<file path="src/rtl/maddness_pkg.sv">
// Shared definitions for the MADDNESS coefficient memory: sizing, section offsets
// and the loader FSM state encoding.
package maddness_pkg;

    typedef enum logic [1:0] {
        ST_IDLE  = 2'd0,
        ST_LOAD  = 2'd1,
        ST_CHECK = 2'd2,
        ST_DONE  = 2'd3
    } state_t;

    function automatic int clog2(input int value);
        int r;
        r = 0;
        while ((1 << r) < value) begin
            r = r + 1;
        end
        return r;
    endfunction

    function automatic int memsize_f(input int layers, input int trees, input int output_len);
        return layers * trees + ((1 << layers) - 1) * trees + trees * output_len * (1 << layers);
    endfunction

    // Section base addresses, used by hosts to pick cfg_base for partial loads.
    function automatic int idx_offset();
        return 0;
    endfunction

    function automatic int val_offset(input int layers, input int trees);
        return layers * trees;
    endfunction

    function automatic int res_offset(input int layers, input int trees);
        return layers * trees + ((1 << layers) - 1) * trees;
    endfunction

endpackage

</file>
<file path="src/rtl/maddness_loader.sv">
// Streams words from the host link into the MADDNESS coefficient memory at
// base+k, then compares a trailing checksum word against the running sum.
module maddness_loader
    import maddness_pkg::*;
#(
    parameter int layers     = 4,
    parameter int trees      = 4,
    parameter int output_len = 8,
    parameter int bits       = 8,
    localparam int memsize   = memsize_f(layers, trees, output_len),
    localparam int addr_len  = clog2(memsize)
) (
    input  logic                clk,
    input  logic                rst_n,
    input  logic                start,
    input  logic [addr_len-1:0] cfg_base,
    input  logic [addr_len:0]   cfg_len,
    input  logic [bits-1:0]     s_data,
    input  logic                s_valid,
    output logic                s_ready,
    output logic [bits-1:0]     in_num,
    output logic [addr_len-1:0] in_addr,
    output logic                write,
    output logic                busy,
    output logic                done,
    output logic                err
);

    // Handshake: a stream word transfers on a rising edge where s_valid and
    // s_ready are both high; s_ready depends only on the FSM state.

    state_t              state;
    logic [addr_len-1:0] base;
    logic [addr_len:0]   len;
    logic [addr_len:0]   k;
    logic [bits-1:0]     sum;

    logic [addr_len:0]   eff_len;
    logic [addr_len+1:0] end_addr;
    logic                range_bad;

    // One extra bit beyond addr_len+1 so an oversized cfg_len cannot wrap.
    assign eff_len   = (cfg_len == '0) ? (addr_len+1)'(memsize) : cfg_len;
    assign end_addr  = {2'b00, cfg_base} + {1'b0, eff_len};
    assign range_bad = end_addr > (addr_len+2)'(memsize);

    assign s_ready = (state == ST_LOAD) || (state == ST_CHECK);
    assign busy    = (state == ST_LOAD) || (state == ST_CHECK);
    assign done    = (state == ST_DONE);

    always_ff @(posedge clk or negedge rst_n) begin
        if (!rst_n) begin
            state   <= ST_IDLE;
            base    <= '0;
            len     <= '0;
            k       <= '0;
            sum     <= '0;
            in_num  <= '0;
            in_addr <= '0;
            write   <= 1'b0;
            err     <= 1'b0;
        end else begin
            write <= 1'b0;
            case (state)
                ST_IDLE: begin
                    if (start) begin
                        base  <= cfg_base;
                        len   <= eff_len;
                        k     <= '0;
                        sum   <= '0;
                        err   <= range_bad;
                        state <= range_bad ? ST_DONE : ST_LOAD;
                    end
                end
                ST_LOAD: begin
                    if (s_valid) begin
                        in_num  <= s_data;
                        in_addr <= base + k[addr_len-1:0];
                        write   <= 1'b1;
                        sum     <= sum + s_data;
                        k       <= k + 1'b1;
                        if (k == len - 1'b1) begin
                            state <= ST_CHECK;
                        end
                    end
                end
                ST_CHECK: begin
                    if (s_valid) begin
                        if (s_data != sum) begin
                            err <= 1'b1;
                        end
                        state <= ST_DONE;
                    end
                end
                ST_DONE: begin
                    state <= ST_IDLE;
                end
                default: begin
                    state <= ST_IDLE;
                end
            endcase
        end
    end

endmodule

</file>
<file path="config.mk">
export PLATFORM = ihp-sg13g2
export DESIGN_NAME = maddness_loader
export DESIGN_NICKNAME = d
export VERILOG_FILES = /design/src/rtl/maddness_pkg.sv /design/src/rtl/maddness_loader.sv
export SDC_FILE = /design/constraint.sdc
export NUM_CORES = 1
export LEC_CHECK = 0
export ABC_AREA = 1
export ABC_CLOCK_PERIOD_IN_PS = 1860
export BUFFER_PORTS_ARGS = -buffer_cell sg13g2_buf_1
export CAP_MARGIN = 10
export CORE_MARGIN = 30
export CORE_UTILIZATION = 58
export CTS_BUF_LIST = sg13g2_buf_8 sg13g2_buf_16
export DETAILED_ROUTE_END_ITERATION = 8
export PLACE_DENSITY = 0.78
export SYNTH_ARGS = -nofsm -noshare
export SYNTH_HDL_FRONTEND = slang
export SYNTH_SLANG_ARGS = --single-unit
</file>
<file path="constraint.sdc">
create_clock -name clk -period 1.86 [get_ports clk]
set_input_delay 0.186 -clock clk [delete_from_list [all_inputs] [get_ports clk]]
set_output_delay 0.186 -clock clk [all_outputs]
set_load 0.005 [all_outputs]
</file>
# Word level (Yosys, flattened, before mapping)
# Index checks and enable logic that the tools add are counted.
# op_classes
order_cmp	1
addsub	5
n_eq_ne	10
muxes	19
n_reduce_logical	10
# op_table
cell	count
$mux 11	3
$pmux 11 s2	1
$mux 8	2
$pmux 8 s2	1
$add 10x11->12	1
$gt 12x10->1 const B	1
$add 11x1->11 const B	1
$eq 11x11->1	1
$logic_not 11->1	1
$sub 11x1->11 const B	1
$add 10x10->10	1
$mux 2	5
$add 8x8->8	1
$ne 8x8->1	1
$pmux 2 s4	1
$reduce_and 4->1	2
$ne 2x2->1 const B	3
$mux 1	5
$eq 2x2->1 const B	2
$ne 2x1->1 const B	2
$reduce_and 2->1	2
$reduce_bool 2->1	2
$reduce_and 3->1	1
$eq 2x1->1 const B	1
other kinds (3)	3
# totals
word_cells	54
out_inout_bits	23
reg_bits	62
inputBits	33

# Depth between registers and ports, before layout
# Gate-level depths: netlist of run 1.
# logic_depth
word_depth	7
mapped_depth	19
ltp_nobuf	19

# Worst setup path after synthesis of run 1
# No wires, ideal clock.
# synth_path
path_type	reg-to-reg
startpoint	register len[0]
endpoint	register state[1]
path_buffers	0
path_stages_with_launch	15
arrival_time_ps	1301
required_ps	1742
synth_period_minus_slack_ps	1419
setup_ps	118
slack_ps	441
path_cell_list	dfrbpq_1 -> nor2_2 -> nand3_1 -> or2_1 -> nor2_2 -> nand3_1 -> nor2b_1 -> xor2_1 -> and3_1 -> nand3_1 -> nand2_1 -> nand2_1 -> nor2_1 -> nand2_1 -> nand2_1
# synth_between
elab_chain_len	4
# synth_lines
element	line_no	source
from (decl)	maddness_loader.sv:34	logic [addr_len:0] len;
from (signal assigned)	maddness_loader.sv:68	len <= eff_len;
$sub 11x1->11	maddness_loader.sv:82	if (k == len - 1'b1) begin
$eq 11x11->1	maddness_loader.sv:82	
$ne 2x1->1 (no source line)	--	
$reduce_and 4->1 (no source line)	--	
to (signal assigned)	maddness_loader.sv:72	state <= range_bad ? ST_DONE : ST_LOAD;
to (decl)	maddness_loader.sv:32	state_t state;
# No other way between the ends.
# A chain may end at the register's enable or synchronous reset.

# Worst setup path in the final report of run 1
# Ends and elaborated chain as after synthesis.

==> flow_summary.json, run 1 <==
{
  "ys_ff_latch": 62,
  "grt_util_metal3_pct": 9.06,
  "fin_nets": 577,
  "syn_nets": 488,
  "vias_per_cell": 5.93,
  "core_um2": 11200,
  "area_delta_synth_final_pct": 18.9,
  "whs_ps": 80.9,
  "max-slew-margin-rel_pct": 88.3,
  "insertion_delay_ps": 290,
  "yosys.area_share.simple_pct": 24.2,
  "h-tree-depth": 4,
  "register_area_um2": 3040,
  "muxShareOfSynthArea_pct": 3.31,
  "slew_violations": 0,
  "metal4_usage_pct": 0.0637,
  "drc": 0,
  "worst_slew_pin_slew_ps": 293,
  "synth_compound_area_share_pct": 11.8,
  "dp_cells": 524,
  "cap_violations": 0,
  "io_pins": 56,
  "n_fill_cell": 540,
  "stdcell_area_um2": 7830,
  "r2r_end": "state[1]",
  "synth_comb_area_leader": "simple AND/OR/NAND/NOR gates",
  "rrSetupSlack_ps": 180,
  "cts-resized-gates": 0,
  "max_clock_freq_ghz": 0.597,
  "critPathLaunch": "len[0]",
  "drtIter0Drc": 262,
  "fin_cells": 544,
  "setup_viol": 0,
  "postCtsHoldBufs": 0,
  "crit_fanout": 4,
  "critPathLaunchType": "flop",
  "rr_startpoint": "len[0]",
  "holdPathStages": 3,
  "cts_setup_buffers": 0,
  "grt_pass1_wl_um": 19500,
  "synth_commonest_cells": "62 x dfrbpq_1, 62 x nand2_1, 58 x nor2_1",
  "ys_types": 29,
  "status": "finished, violations left",
  "drv_fanout": 1,
  "power_uw": 6150,
  "drive_gt1_share_pct": 6.43,
  "ant_nets": 0,
  "dieArea_um2": 27700,
  "n_tap_cell": 0,
  "cts_buffer_depth": 2,
  "cp.arrival_ps": 1840,
  "period_needed_ps": 1680,
  "routed_wl_um": 12200,
  "synth_top_cell_by_area": "dfrbpq_1",
  "ir_drop_uv": 12700,
  "start_util_pct": 58.7,
  "finalCritPeriodShare_pct": 90.1,
  "hold_class": "in2reg",
  "grtUsageTotal_pct": 6.07,
  "reg2regPathDepth": 14,
  "use_metal2_pct": 15.9,
  "required_ps": 2030,
  "grt-busiest-layer": "Metal2",
  "n_antenna_cell": 0,
  "hold_path_end": "base[2]",
  "hpwl_um": 9760,
  "numCtsBuffers": 17,
  "synthXorXnorAreaFrac_pct": 8.37,
  "grt_pass1_vias": 3131,
  "ys_seq_area_share_pct": 46.1,
  "synth_flop_cell": "dfrbpq_1",
  "port_buffers": 55,
  "synth_top_area_share_pct": 46.1,
  "synth_cells": 455,
  "firstDrtPassIters": 4,
  "antenna_found_initial": 0,
  "min-delay-start": "cfg_base[2]",
  "ctsRootBufferMaster": "buf_8",
  "post_dp_cell_area_um2": 7060,
  "rows": 28,
  "clk_pin_slew_ps": 30,
  "finClkSkew_ps": 7.61,
  "vias": 3227,
  "grt_max_degree": 17,
  "power_leakage_uw": 0.264,
  "overflow": 0,
  "die_x_um": 167,
  "gp_congestion": 0.514,
  "failed_checks": "max-fanout violations",
  "finalHoldViolations": 0,
  "clkSinkCount": 62,
  "cp-end-kind": "flop",
  "cts_tree": "built",
  "wire_per_inst_um": 22.4,
  "fp.dieH_um": 167,
  "synthTopCellsByArea": "dfrbpq_1 46%, nand2_1 6.8%, nor2_1 6.4%, a21oi_1 5.9%, o21ai_1 4.8%",
  "syn_avg_cell_area_um2": 14.5,
  "critPathKind": "reg2reg",
  "netlist_area_um2": 6590,
  "multiInputGateArea_um2": 3140,
  "yosys_warnings": 1,
  "p_per_area_nw_per_um2": 785
}
-- state kept, by name (all words and copies together), names as in the netlist --
signal / cells
k: 11
len: 11
base: 10
in_addr: 10
in_num: 8
sum: 8
state: 2
err: 1
write: 1
-- worst max-delay path by stage --
stage	to	slack, ps	cells after the start
after floorplan	state[1]	440	14
after global placement	err	140	20
after detailed placement	err	100	20
after CTS	state[1]	180	14
after global routing	state[1]	-0.6	14
final	state[1]	180	14
-- report_power, final --
| group | switching (uW) | internal [uW] |
|---|---|---|
| combinational | 920 | 718 |
| sequential | 223 | 2540 |
| clock | 460 | 1290 |
| total | 1600 | 4550 |
-- cells in the final DEF (no fill, tap or decap), types with 18 or more instances in the layout --
cell type,synthesis,routed
nand2_1,62,62
buf_1,11,83
xnor2_1,18,18
inv_1,53,55
o21ai_1,35,35
nor2_1,58,58
xor2_1,20,20
dfrbpq_1,62,62
a21oi_1,43,43
-- cell families (layout without fill, tap and decap cells) --
kind of cell              count (synthesis)  in the layout
buffers and inverters                    67            156
and+or+nand+nor                         193            193
muxes                                    12             12
AOI/OAI and AO/OA                        83             83
DFF                                      62             62
xor gates and xnor gates                 38             38
-- critical path, stage by stage (launching register included) --
cell      delay, ps
dfrbpq_1        210
nor2_2          100
nand3_1         150
or2_1           160
nor2_2           90
nand3_1         130
xnor2_1         130
o21ai_1          90
a221oi_1        100
nand3_1         110
nand2_1          70
nand2_1          60
nor2_1           60
nand2_1          60
nand2_1          40
-- routing by layer --
metal	part of all wire, %	up-vias	routed length, um
Metal1	-	1701	-
Metal2	52	1396	6370
Metal3	43	126	5200
Metal4	5.0	4	615
Metal5	0.057	-	7
-- metrics by stage --
step / utilization [%] / setup TNS [ps] / worst slack (ps)
2_1_floorplan: - / 0 / 441
3_3_place_gp: 62.9 / 0 / 143
3_5_place_dp: 62.9 / 0 / 101
4_1_cts: 69.7 / 0 / 178
5_1_grt: 69.7 / -0.610 / -0.610
6_report: 69.7 / 0 / 185
-- layout make-up --
class / instances / area share, %
multi-input combinational: 326 / 40.0
sequential: 62 / 38.8
clock buffer: 17 / 9.57
timing repair buffer: 83 / 7.69
inverter: 54 / 3.78
clock inverter: 2 / 0.139
Note: power is estimated with default switching activity, not from simulation.
==> run 2, diff against run 1 <==
--- a/config.mk
+++ b/config.mk
@@ -5,12 +5,11 @@
 export SDC_FILE = /design/constraint.sdc
 export NUM_CORES = 1
 export LEC_CHECK = 0
-export ABC_AREA = 1
 export ABC_CLOCK_PERIOD_IN_PS = 1860
 export BUFFER_PORTS_ARGS = -buffer_cell sg13g2_buf_1
 export CAP_MARGIN = 10
 export CORE_MARGIN = 30
-export CORE_UTILIZATION = 58
+export CORE_UTILIZATION = 59
 export CTS_BUF_LIST = sg13g2_buf_8 sg13g2_buf_16
 export DETAILED_ROUTE_END_ITERATION = 8
 export PLACE_DENSITY = 0.78
==> run 2 against run 1 <==
The flow still finishes with violations (max-fanout violations). Sequential cell count unchanged. Total power is 0.37% lower. Register-to-register slack worse by 70 ps. Die area up 7.1%. Critical path depth shrank 4. Non-clock buffer count increased by 13. Clock power about the same. Clock skew decreased by 2.6 ps. Synthesized cell count rose by 11%. Wire length is 20% higher. Area after synthesis rose by 13%. Design area is 10% higher. Critical path type unchanged. Critical endpoint is now sum[7].
==> flow_summary.json, run 2 <==
{
  "status": "finished, violations left",
  "failed_checks": "max-fanout violations",
  "p_int_uw": 4550,
  "io_pins": 56,
  "routed_wl_um": 14700,
  "synth_commonest_cells": "62 x dfrbpq_1, 58 x nand2_1, 54 x o21ai_1",
  "dieArea_um2": 29700,
  "rrSetupSlack_ps": 120,
  "yosys.cell_count.top_type": "dfrbpq_1",
  "drc": 0,
  "ys_ff_latch": 62,
  "max_clock_freq_ghz": 0.573,
  "vias_per_cell": 6.46,
  "synth_top_cell_by_area": "dfrbpq_1",
  "dp_slack_ps": -31.7,
  "worst_slew_pin_slew_ps": 375,
  "grtUsageTotal_pct": 6.78,
  "ant_nets": 0,
  "fin_ws_ps": 115,
  "gp_congestion": 0.525,
  "ys_types": 31,
  "ir_drop_uv": 10800,
  "drive_gt1_share_pct": 4.78,
  "vias": 3787,
  "slew_violations": 0,
  "rows": 29,
  "use_metal2_pct": 17.6,
  "period_needed_ps": 1740,
  "setup_viol": 0,
  "fin_nets": 619,
  "r2r_end": "sum[7]",
  "hpwl_um": 11300,
  "finalCritPeriodShare_pct": 93.8,
  "grt_pass1_vias": 3589,
  "final_common_cell": "buf_1",
  "hold_path_end": "base[9]",
  "switchingPower_uw": 1570,
  "layout_common_cells": "94 x buf_1, 62 x dfrbpq_1, 57 x nand2_1",
  "start_util_pct": 60.8,
  "grt_setup_unrepaired": "false",
  "cp_slowest_cell": "dfrbpq_1",
  "clkSinkCount": 62,
  "grt_util_metal3_pct": 10.2,
  "synth_flop_cell": "dfrbpq_1",
  "worst-path-buf-inv": 0,
  "hold_class": "in2reg",
  "drtIter0Drc": 180,
  "grt-busiest-layer": "Metal2",
  "max-slew-margin-rel_pct": 85.0,
  "synth_cells": 506,
  "fin_cells": 586,
  "power_leakage_uw": 0.284,
  "clk_pin_slew_ps": 30,
  "firstDrtPassIters": 4,
  "reg2regPathDepth": 10,
  "area_delta_synth_final_pct": 16.0,
  "core_um2": 12300,
  "critPathLaunchType": "flop",
  "reg.largest.list": "k: 11 flops, len: 11 flops",
  "cp-end-kind": "flop",
  "rr_startpoint": "sum[0]",
  "h-tree-depth": 4,
  "yosys_warnings": 1,
  "postCtsHoldBufs": 0,
  "ys_seq_area_share_pct": 40.8,
  "finalHoldViolations": 0,
  "grt_pass1_wl_um": 22700,
  "cts_tree": "built",
  "crit_fanout": 6,
  "required_ps": 2030,
  "min-delay-start": "cfg_base[9]",
  "drv_fanout": 1,
  "critPathKind": "reg2reg",
  "wire_per_inst_um": 25.1,
  "synthTopCellsByArea": "dfrbpq_1 41%, o21ai_1 6.6%, xnor2_1 6.4%, mux2_1 6.3%, nand2_1 5.6%",
  "fp.dieH_um": 172,
  "cpMostUsedCell": "o21ai_1",
  "finClkSkew_ps": 5.03,
  "insertion_delay_ps": 290,
  "path_cells": "a21oi_1, o21ai_1, o21ai_1, nand3_1, a21o_1, o21ai_1, a221oi_1, or3_1, or3_1, nand4_1",
  "swShare_pct": 25.7,
  "holdPathStages": 2,
  "cts_buffer_depth": 2,
  "grt_max_degree": 17,
  "crit_family": "compound AO/OA/AOI/OAI gates",
  "n_tap_cell": 0,
  "stdcell_area_um2": 8640,
  "overflow": 0,
  "syn_nets": 539,
  "cp.arrival_ps": 1910,
  "pwr-share-comb_pct": 24.9,
  "cap_violations": 0,
  "numCtsBuffers": 17,
  "n_fill_cell": 577,
  "ctsRootBufferMaster": "buf_8",
  "clkPwrFrac_pct": 28.9,
  "syn_avg_cell_area_um2": 14.7,
  "n_antenna_cell": 0,
  "antenna_found_initial": 0,
  "port_buffers": 55,
  "dp_cells": 562,
  "netlist_area_um2": 7450,
  "seqPwrFrac_pct": 46.2,
  "synth_top_area_share_pct": 40.8,
  "post_dp_cell_area_um2": 7830,
  "die_x_um": 172,
  "p_per_area_nw_per_um2": 709,
  "cpPeakStageDelay_ps": 220,
  "metal4_usage_pct": 0.185
}
==> run 2: changes by cell type in the layout (fill, tap and decap cells not counted), moves of 11 or more <==
| cell | change |
|---|---|
| a21oi_1 | -22 |
| a22oi_1 | +12 |
| and2_1 | +16 |
| buf_1 | +11 |
| inv_1 | -31 |
| mux2_1 | +14 |
| nand2_2 | -12 |
| o21ai_1 | +19 |
| xnor2_1 | +15 |
==> run 2: kinds of logic after synthesis <==
group	Yosys count	synth area share [%]
buffers and inverters	57	5.38
AOI/OAI and AO/OA	107	14.5
muxes	29	7.13
and+or+nand+nor	205	23.3
xor gates and xnor gates	46	8.96
DFF	62	40.8
==> run 2: repair_timing <==
action                                 CTS  global route
endpoints found under the hold margin    0             0
setup buffers                            0             5
setup endpoints to repair                0             4
resized for setup                        0             2
==> run 2: area by class of cell <==
type	count	area, um^2	share of cell area (%)
clock inverter	2	10.9	0.126
multi-input combinational	387	4020	46.6
inverter	22	120	1.39
sequential	62	3040	35.1
clock buffer	17	749	8.67
timing repair buffer	96	700	8.10
==> run 2: per-layer routing <==
metal / vias to the layer above / routed length, um / share of wire (%)
Metal5: - / 0 / 0
Metal4: 0 / 852 / 5.8
Metal3: 160 / 6340 / 43
Metal2: 1691 / 7490 / 51
Metal1: 1936 / - / -
==> run 2: worst max-delay path by stage <==
stage,from,endpoint,slack [ps],depth (start not counted)
final,sum[0],sum[7],120,10
after CTS,sum[0],sum[7],120,10
after floorplan,cfg_len[4],state[1],250,11
after global placement,cfg_base[1],state[1],90,11
after detailed placement,cfg_base[1],state[1],-30,11
after global routing,sum[0],sum[7],4,11
==> run 2: per-stage QoR <==
| step | hold slack, ps | util (%) | setup TNS [ps] | total power [uW] |
|---|---|---|---|---|
| floorplan | 269 | - | 0 | 3880 |
| global placement | 269 | 63.9 | 0 | 4270 |
| detailed placement | 275 | 63.9 | -39.2 | 4330 |
| CTS | 88.8 | 70.1 | 0 | 6130 |
| global route | 89.1 | 70.5 | 0 | 6430 |
| finish | 110 | 70.5 | 0 | 6130 |
==> run 2: power groups by stage <==
| stage | combinational [uW] | clock (uW) | sequential (uW) |
|---|---|---|---|
| global placement | 1450 | 0 | 2830 |
| global route | 1700 | 1840 | 2890 |
| floorplan | 1160 | 0 | 2720 |
| finish | 1530 | 1770 | 2830 |
| CTS | 1510 | 1790 | 2830 |
| detailed placement | 1490 | 0 | 2840 |
==> run 3, diff against run 2 <==
--- a/config.mk
+++ b/config.mk
@@ -9,10 +9,10 @@
 export BUFFER_PORTS_ARGS = -buffer_cell sg13g2_buf_1
 export CAP_MARGIN = 10
 export CORE_MARGIN = 30
-export CORE_UTILIZATION = 59
+export CORE_UTILIZATION = 43
 export CTS_BUF_LIST = sg13g2_buf_8 sg13g2_buf_16
 export DETAILED_ROUTE_END_ITERATION = 8
-export PLACE_DENSITY = 0.78
+export PLACE_DENSITY = 0.59
 export SYNTH_ARGS = -nofsm -noshare
 export SYNTH_HDL_FRONTEND = slang
 export SYNTH_SLANG_ARGS = --single-unit
==> run 3 against run 2 <==
Highest routed layer unchanged. The run still ends with max-fanout violations unresolved. Register-to-register slack hardly changed. Worst setup slack got worse by 7.0 ps. Sequential power hardly changed. Sequential cell count unchanged. Critical path type unchanged. Clock skew up 7.5 ps. Final cell count rose by 1.4%. Hold slack worse by 3.4 ps. Via count decreased by 3.0%. Largest cell class unchanged. Die area grew 24%. Design area up 0.76%.
==> flow_summary.json, run 3 (synthesized netlist as in run 2, its figures left out) <==
{
  "status": "finished, violations left",
  "failed_checks": "max-fanout violations",
  "power_leakage_uw": 0.561,
  "p_int_uw": 4560,
  "ir_drop_uv": 5960,
  "n_antenna_cell": 0,
  "finalCritPeriodShare_pct": 94.2,
  "utilization_pct": 51.7,
  "die_x_um": 192,
  "setup_viol": 0,
  "switchingPower_uw": 1540,
  "numCtsBuffers": 17,
  "crit_family": "compound AO/OA/AOI/OAI gates",
  "post_dp_cell_area_um2": 7880,
  "io_pins": 56,
  "layout_common_cells": "102 x buf_1, 62 x dfrbpq_1, 58 x nand2_1",
  "cp_slowest_cell": "dfrbpq_1",
  "fp.dieH_um": 192,
  "core_um2": 16800,
  "path_cells": "a21oi_1, o21ai_1, o21ai_1, nand3_1, a21o_1, o21ai_1, buf_1, a221oi_1, or3_1, or3_1, nand4_1",
  "fin_ws_ps": 108,
  "cts_buffer_depth": 2,
  "firstDrtPassIters": 4,
  "p_per_area_nw_per_um2": 700,
  "required_ps": 2040,
  "area_delta_synth_final_pct": 16.8,
  "seqPwrFrac_pct": 46.2,
  "grt_max_degree": 17,
  "grt_util_metal3_pct": 8.52,
  "n_tap_cell": 0,
  "hold_path_end": "in_num[7]",
  "reg2regPathDepth": 11,
  "period_needed_ps": 1750,
  "hpwl_um": 11900,
  "finalHoldViolations": 0,
  "vias": 3675,
  "finClkSkew_ps": 12.6,
  "drive_gt1_share_pct": 4.88,
  "cp.arrival_ps": 1930,
  "holdPathStages": 2,
  "crit_fanout": 6,
  "cpPeakStageDelay_ps": 220,
  "dieArea_um2": 36700,
  "clkSinkCount": 62,
  "min-delay-start": "s_data[7]",
  "rrSetupSlack_ps": 110,
  "fin_nets": 627,
  "port_buffers": 55,
  "reg.largest.list": "k: 11 flops, len: 11 flops",
  "max_clock_freq_ghz": 0.571,
  "clk_pin_slew_ps": 30,
  "swShare_pct": 25.2,
  "h-tree-depth": 4,
  "worst_slew_pin_slew_ps": 370,
  "drv_fanout": 1,
  "overflow": 0,
  "final_common_cell": "buf_1",
  "drc": 0,
  "cpMostUsedCell": "o21ai_1",
  "start_util_pct": 44.2,
  "max-slew-margin-rel_pct": 85.3,
  "hold_class": "in2reg",
  "grt-busiest-layer": "Metal2",
  "worst-path-buf-inv": 1,
  "stdcell_area_um2": 8710,
  "cts_tree": "built",
  "metal4_usage_pct": 0.133,
  "use_metal2_pct": 14.0,
  "grt_pass1_wl_um": 23200,
  "grtUsageTotal_pct": 5.51,
  "dp_cells": 569,
  "ctsRootBufferMaster": "buf_8",
  "insertion_delay_ps": 300,
  "clkPwrFrac_pct": 29.0,
  "rows": 34,
  "grt_pass1_vias": 3674,
  "cp-end-kind": "flop",
  "fin_cells": 594,
  "setup_tns_ps": 0,
  "drtIter0Drc": 171,
  "r2r_end": "sum[7]",
  "wire_per_inst_um": 24.7,
  "critPathKind": "reg2reg",
  "pwr-share-comb_pct": 24.9,
  "slew_violations": 0,
  "rr_startpoint": "sum[0]",
  "vias_per_cell": 6.19,
  "cap_violations": 0,
  "ant_nets": 0,
  "routed_wl_um": 14700,
  "dp_slack_ps": 39.6,
  "antenna_found_initial": 0,
  "critPathLaunchType": "flop",
  "gp_congestion": 0.488
}
## run 3: worst max path at each step
stage,slack (ps),to,depth (start not counted),startpoint
after floorplan,250,state[1],11,cfg_len[4]
after global placement,80,state[1],12,cfg_len[8]
after detailed placement,40,state[1],11,cfg_len[0]
after CTS,90,in_addr[8],10,base[0]
after global routing,-30,sum[7],11,sum[0]
final,110,sum[7],11,sum[0]
## run 3: cell type report
| cell class | count | area, um^2 |
|---|---|---|
| Fill cell | 958 | 8130 |
| Clock inverter | 2 | 10.9 |
| Sequential cell | 62 | 3040 |
| Timing Repair Buffer | 104 | 758 |
| Inverter | 22 | 120 |
| Multi-Input combinational cell | 387 | 4030 |
| Clock buffer | 17 | 749 |
## run 3: power by group through the flow
stage / Clock [uW] / Sequential, uW / Combinational, uW
after floorplan: 0 / 2720 / 1160
after global placement: 0 / 2820 / 1490
after detailed placement: 0 / 2840 / 1510
after CTS: 1790 / 2820 / 1520
after global routing: 1840 / 2880 / 1720
final: 1770 / 2810 / 1520
## run 3: through the flow
step | total power (uW) | hold WS (ps)
after floorplan | 3880 | 269
final | 6100 | 107
after detailed placement | 4350 | 275
after global placement | 4310 | 270
after global routing | 6430 | 99.0
after CTS | 6140 | 97.5
## run 3: per-layer routing
layer | vias up | wire, um
Metal1 | 1948 | -
Metal2 | 1654 | 7740
Metal3 | 73 | 6480
Metal4 | 0 | 438
Metal5 | - | 0
## run 3: timing repair
item                       in CTS  in global routing
setup endpoints to repair       0                  5
gates resized for setup         0                  3
hold buffers                    0                  0
setup buffers                   0                  6
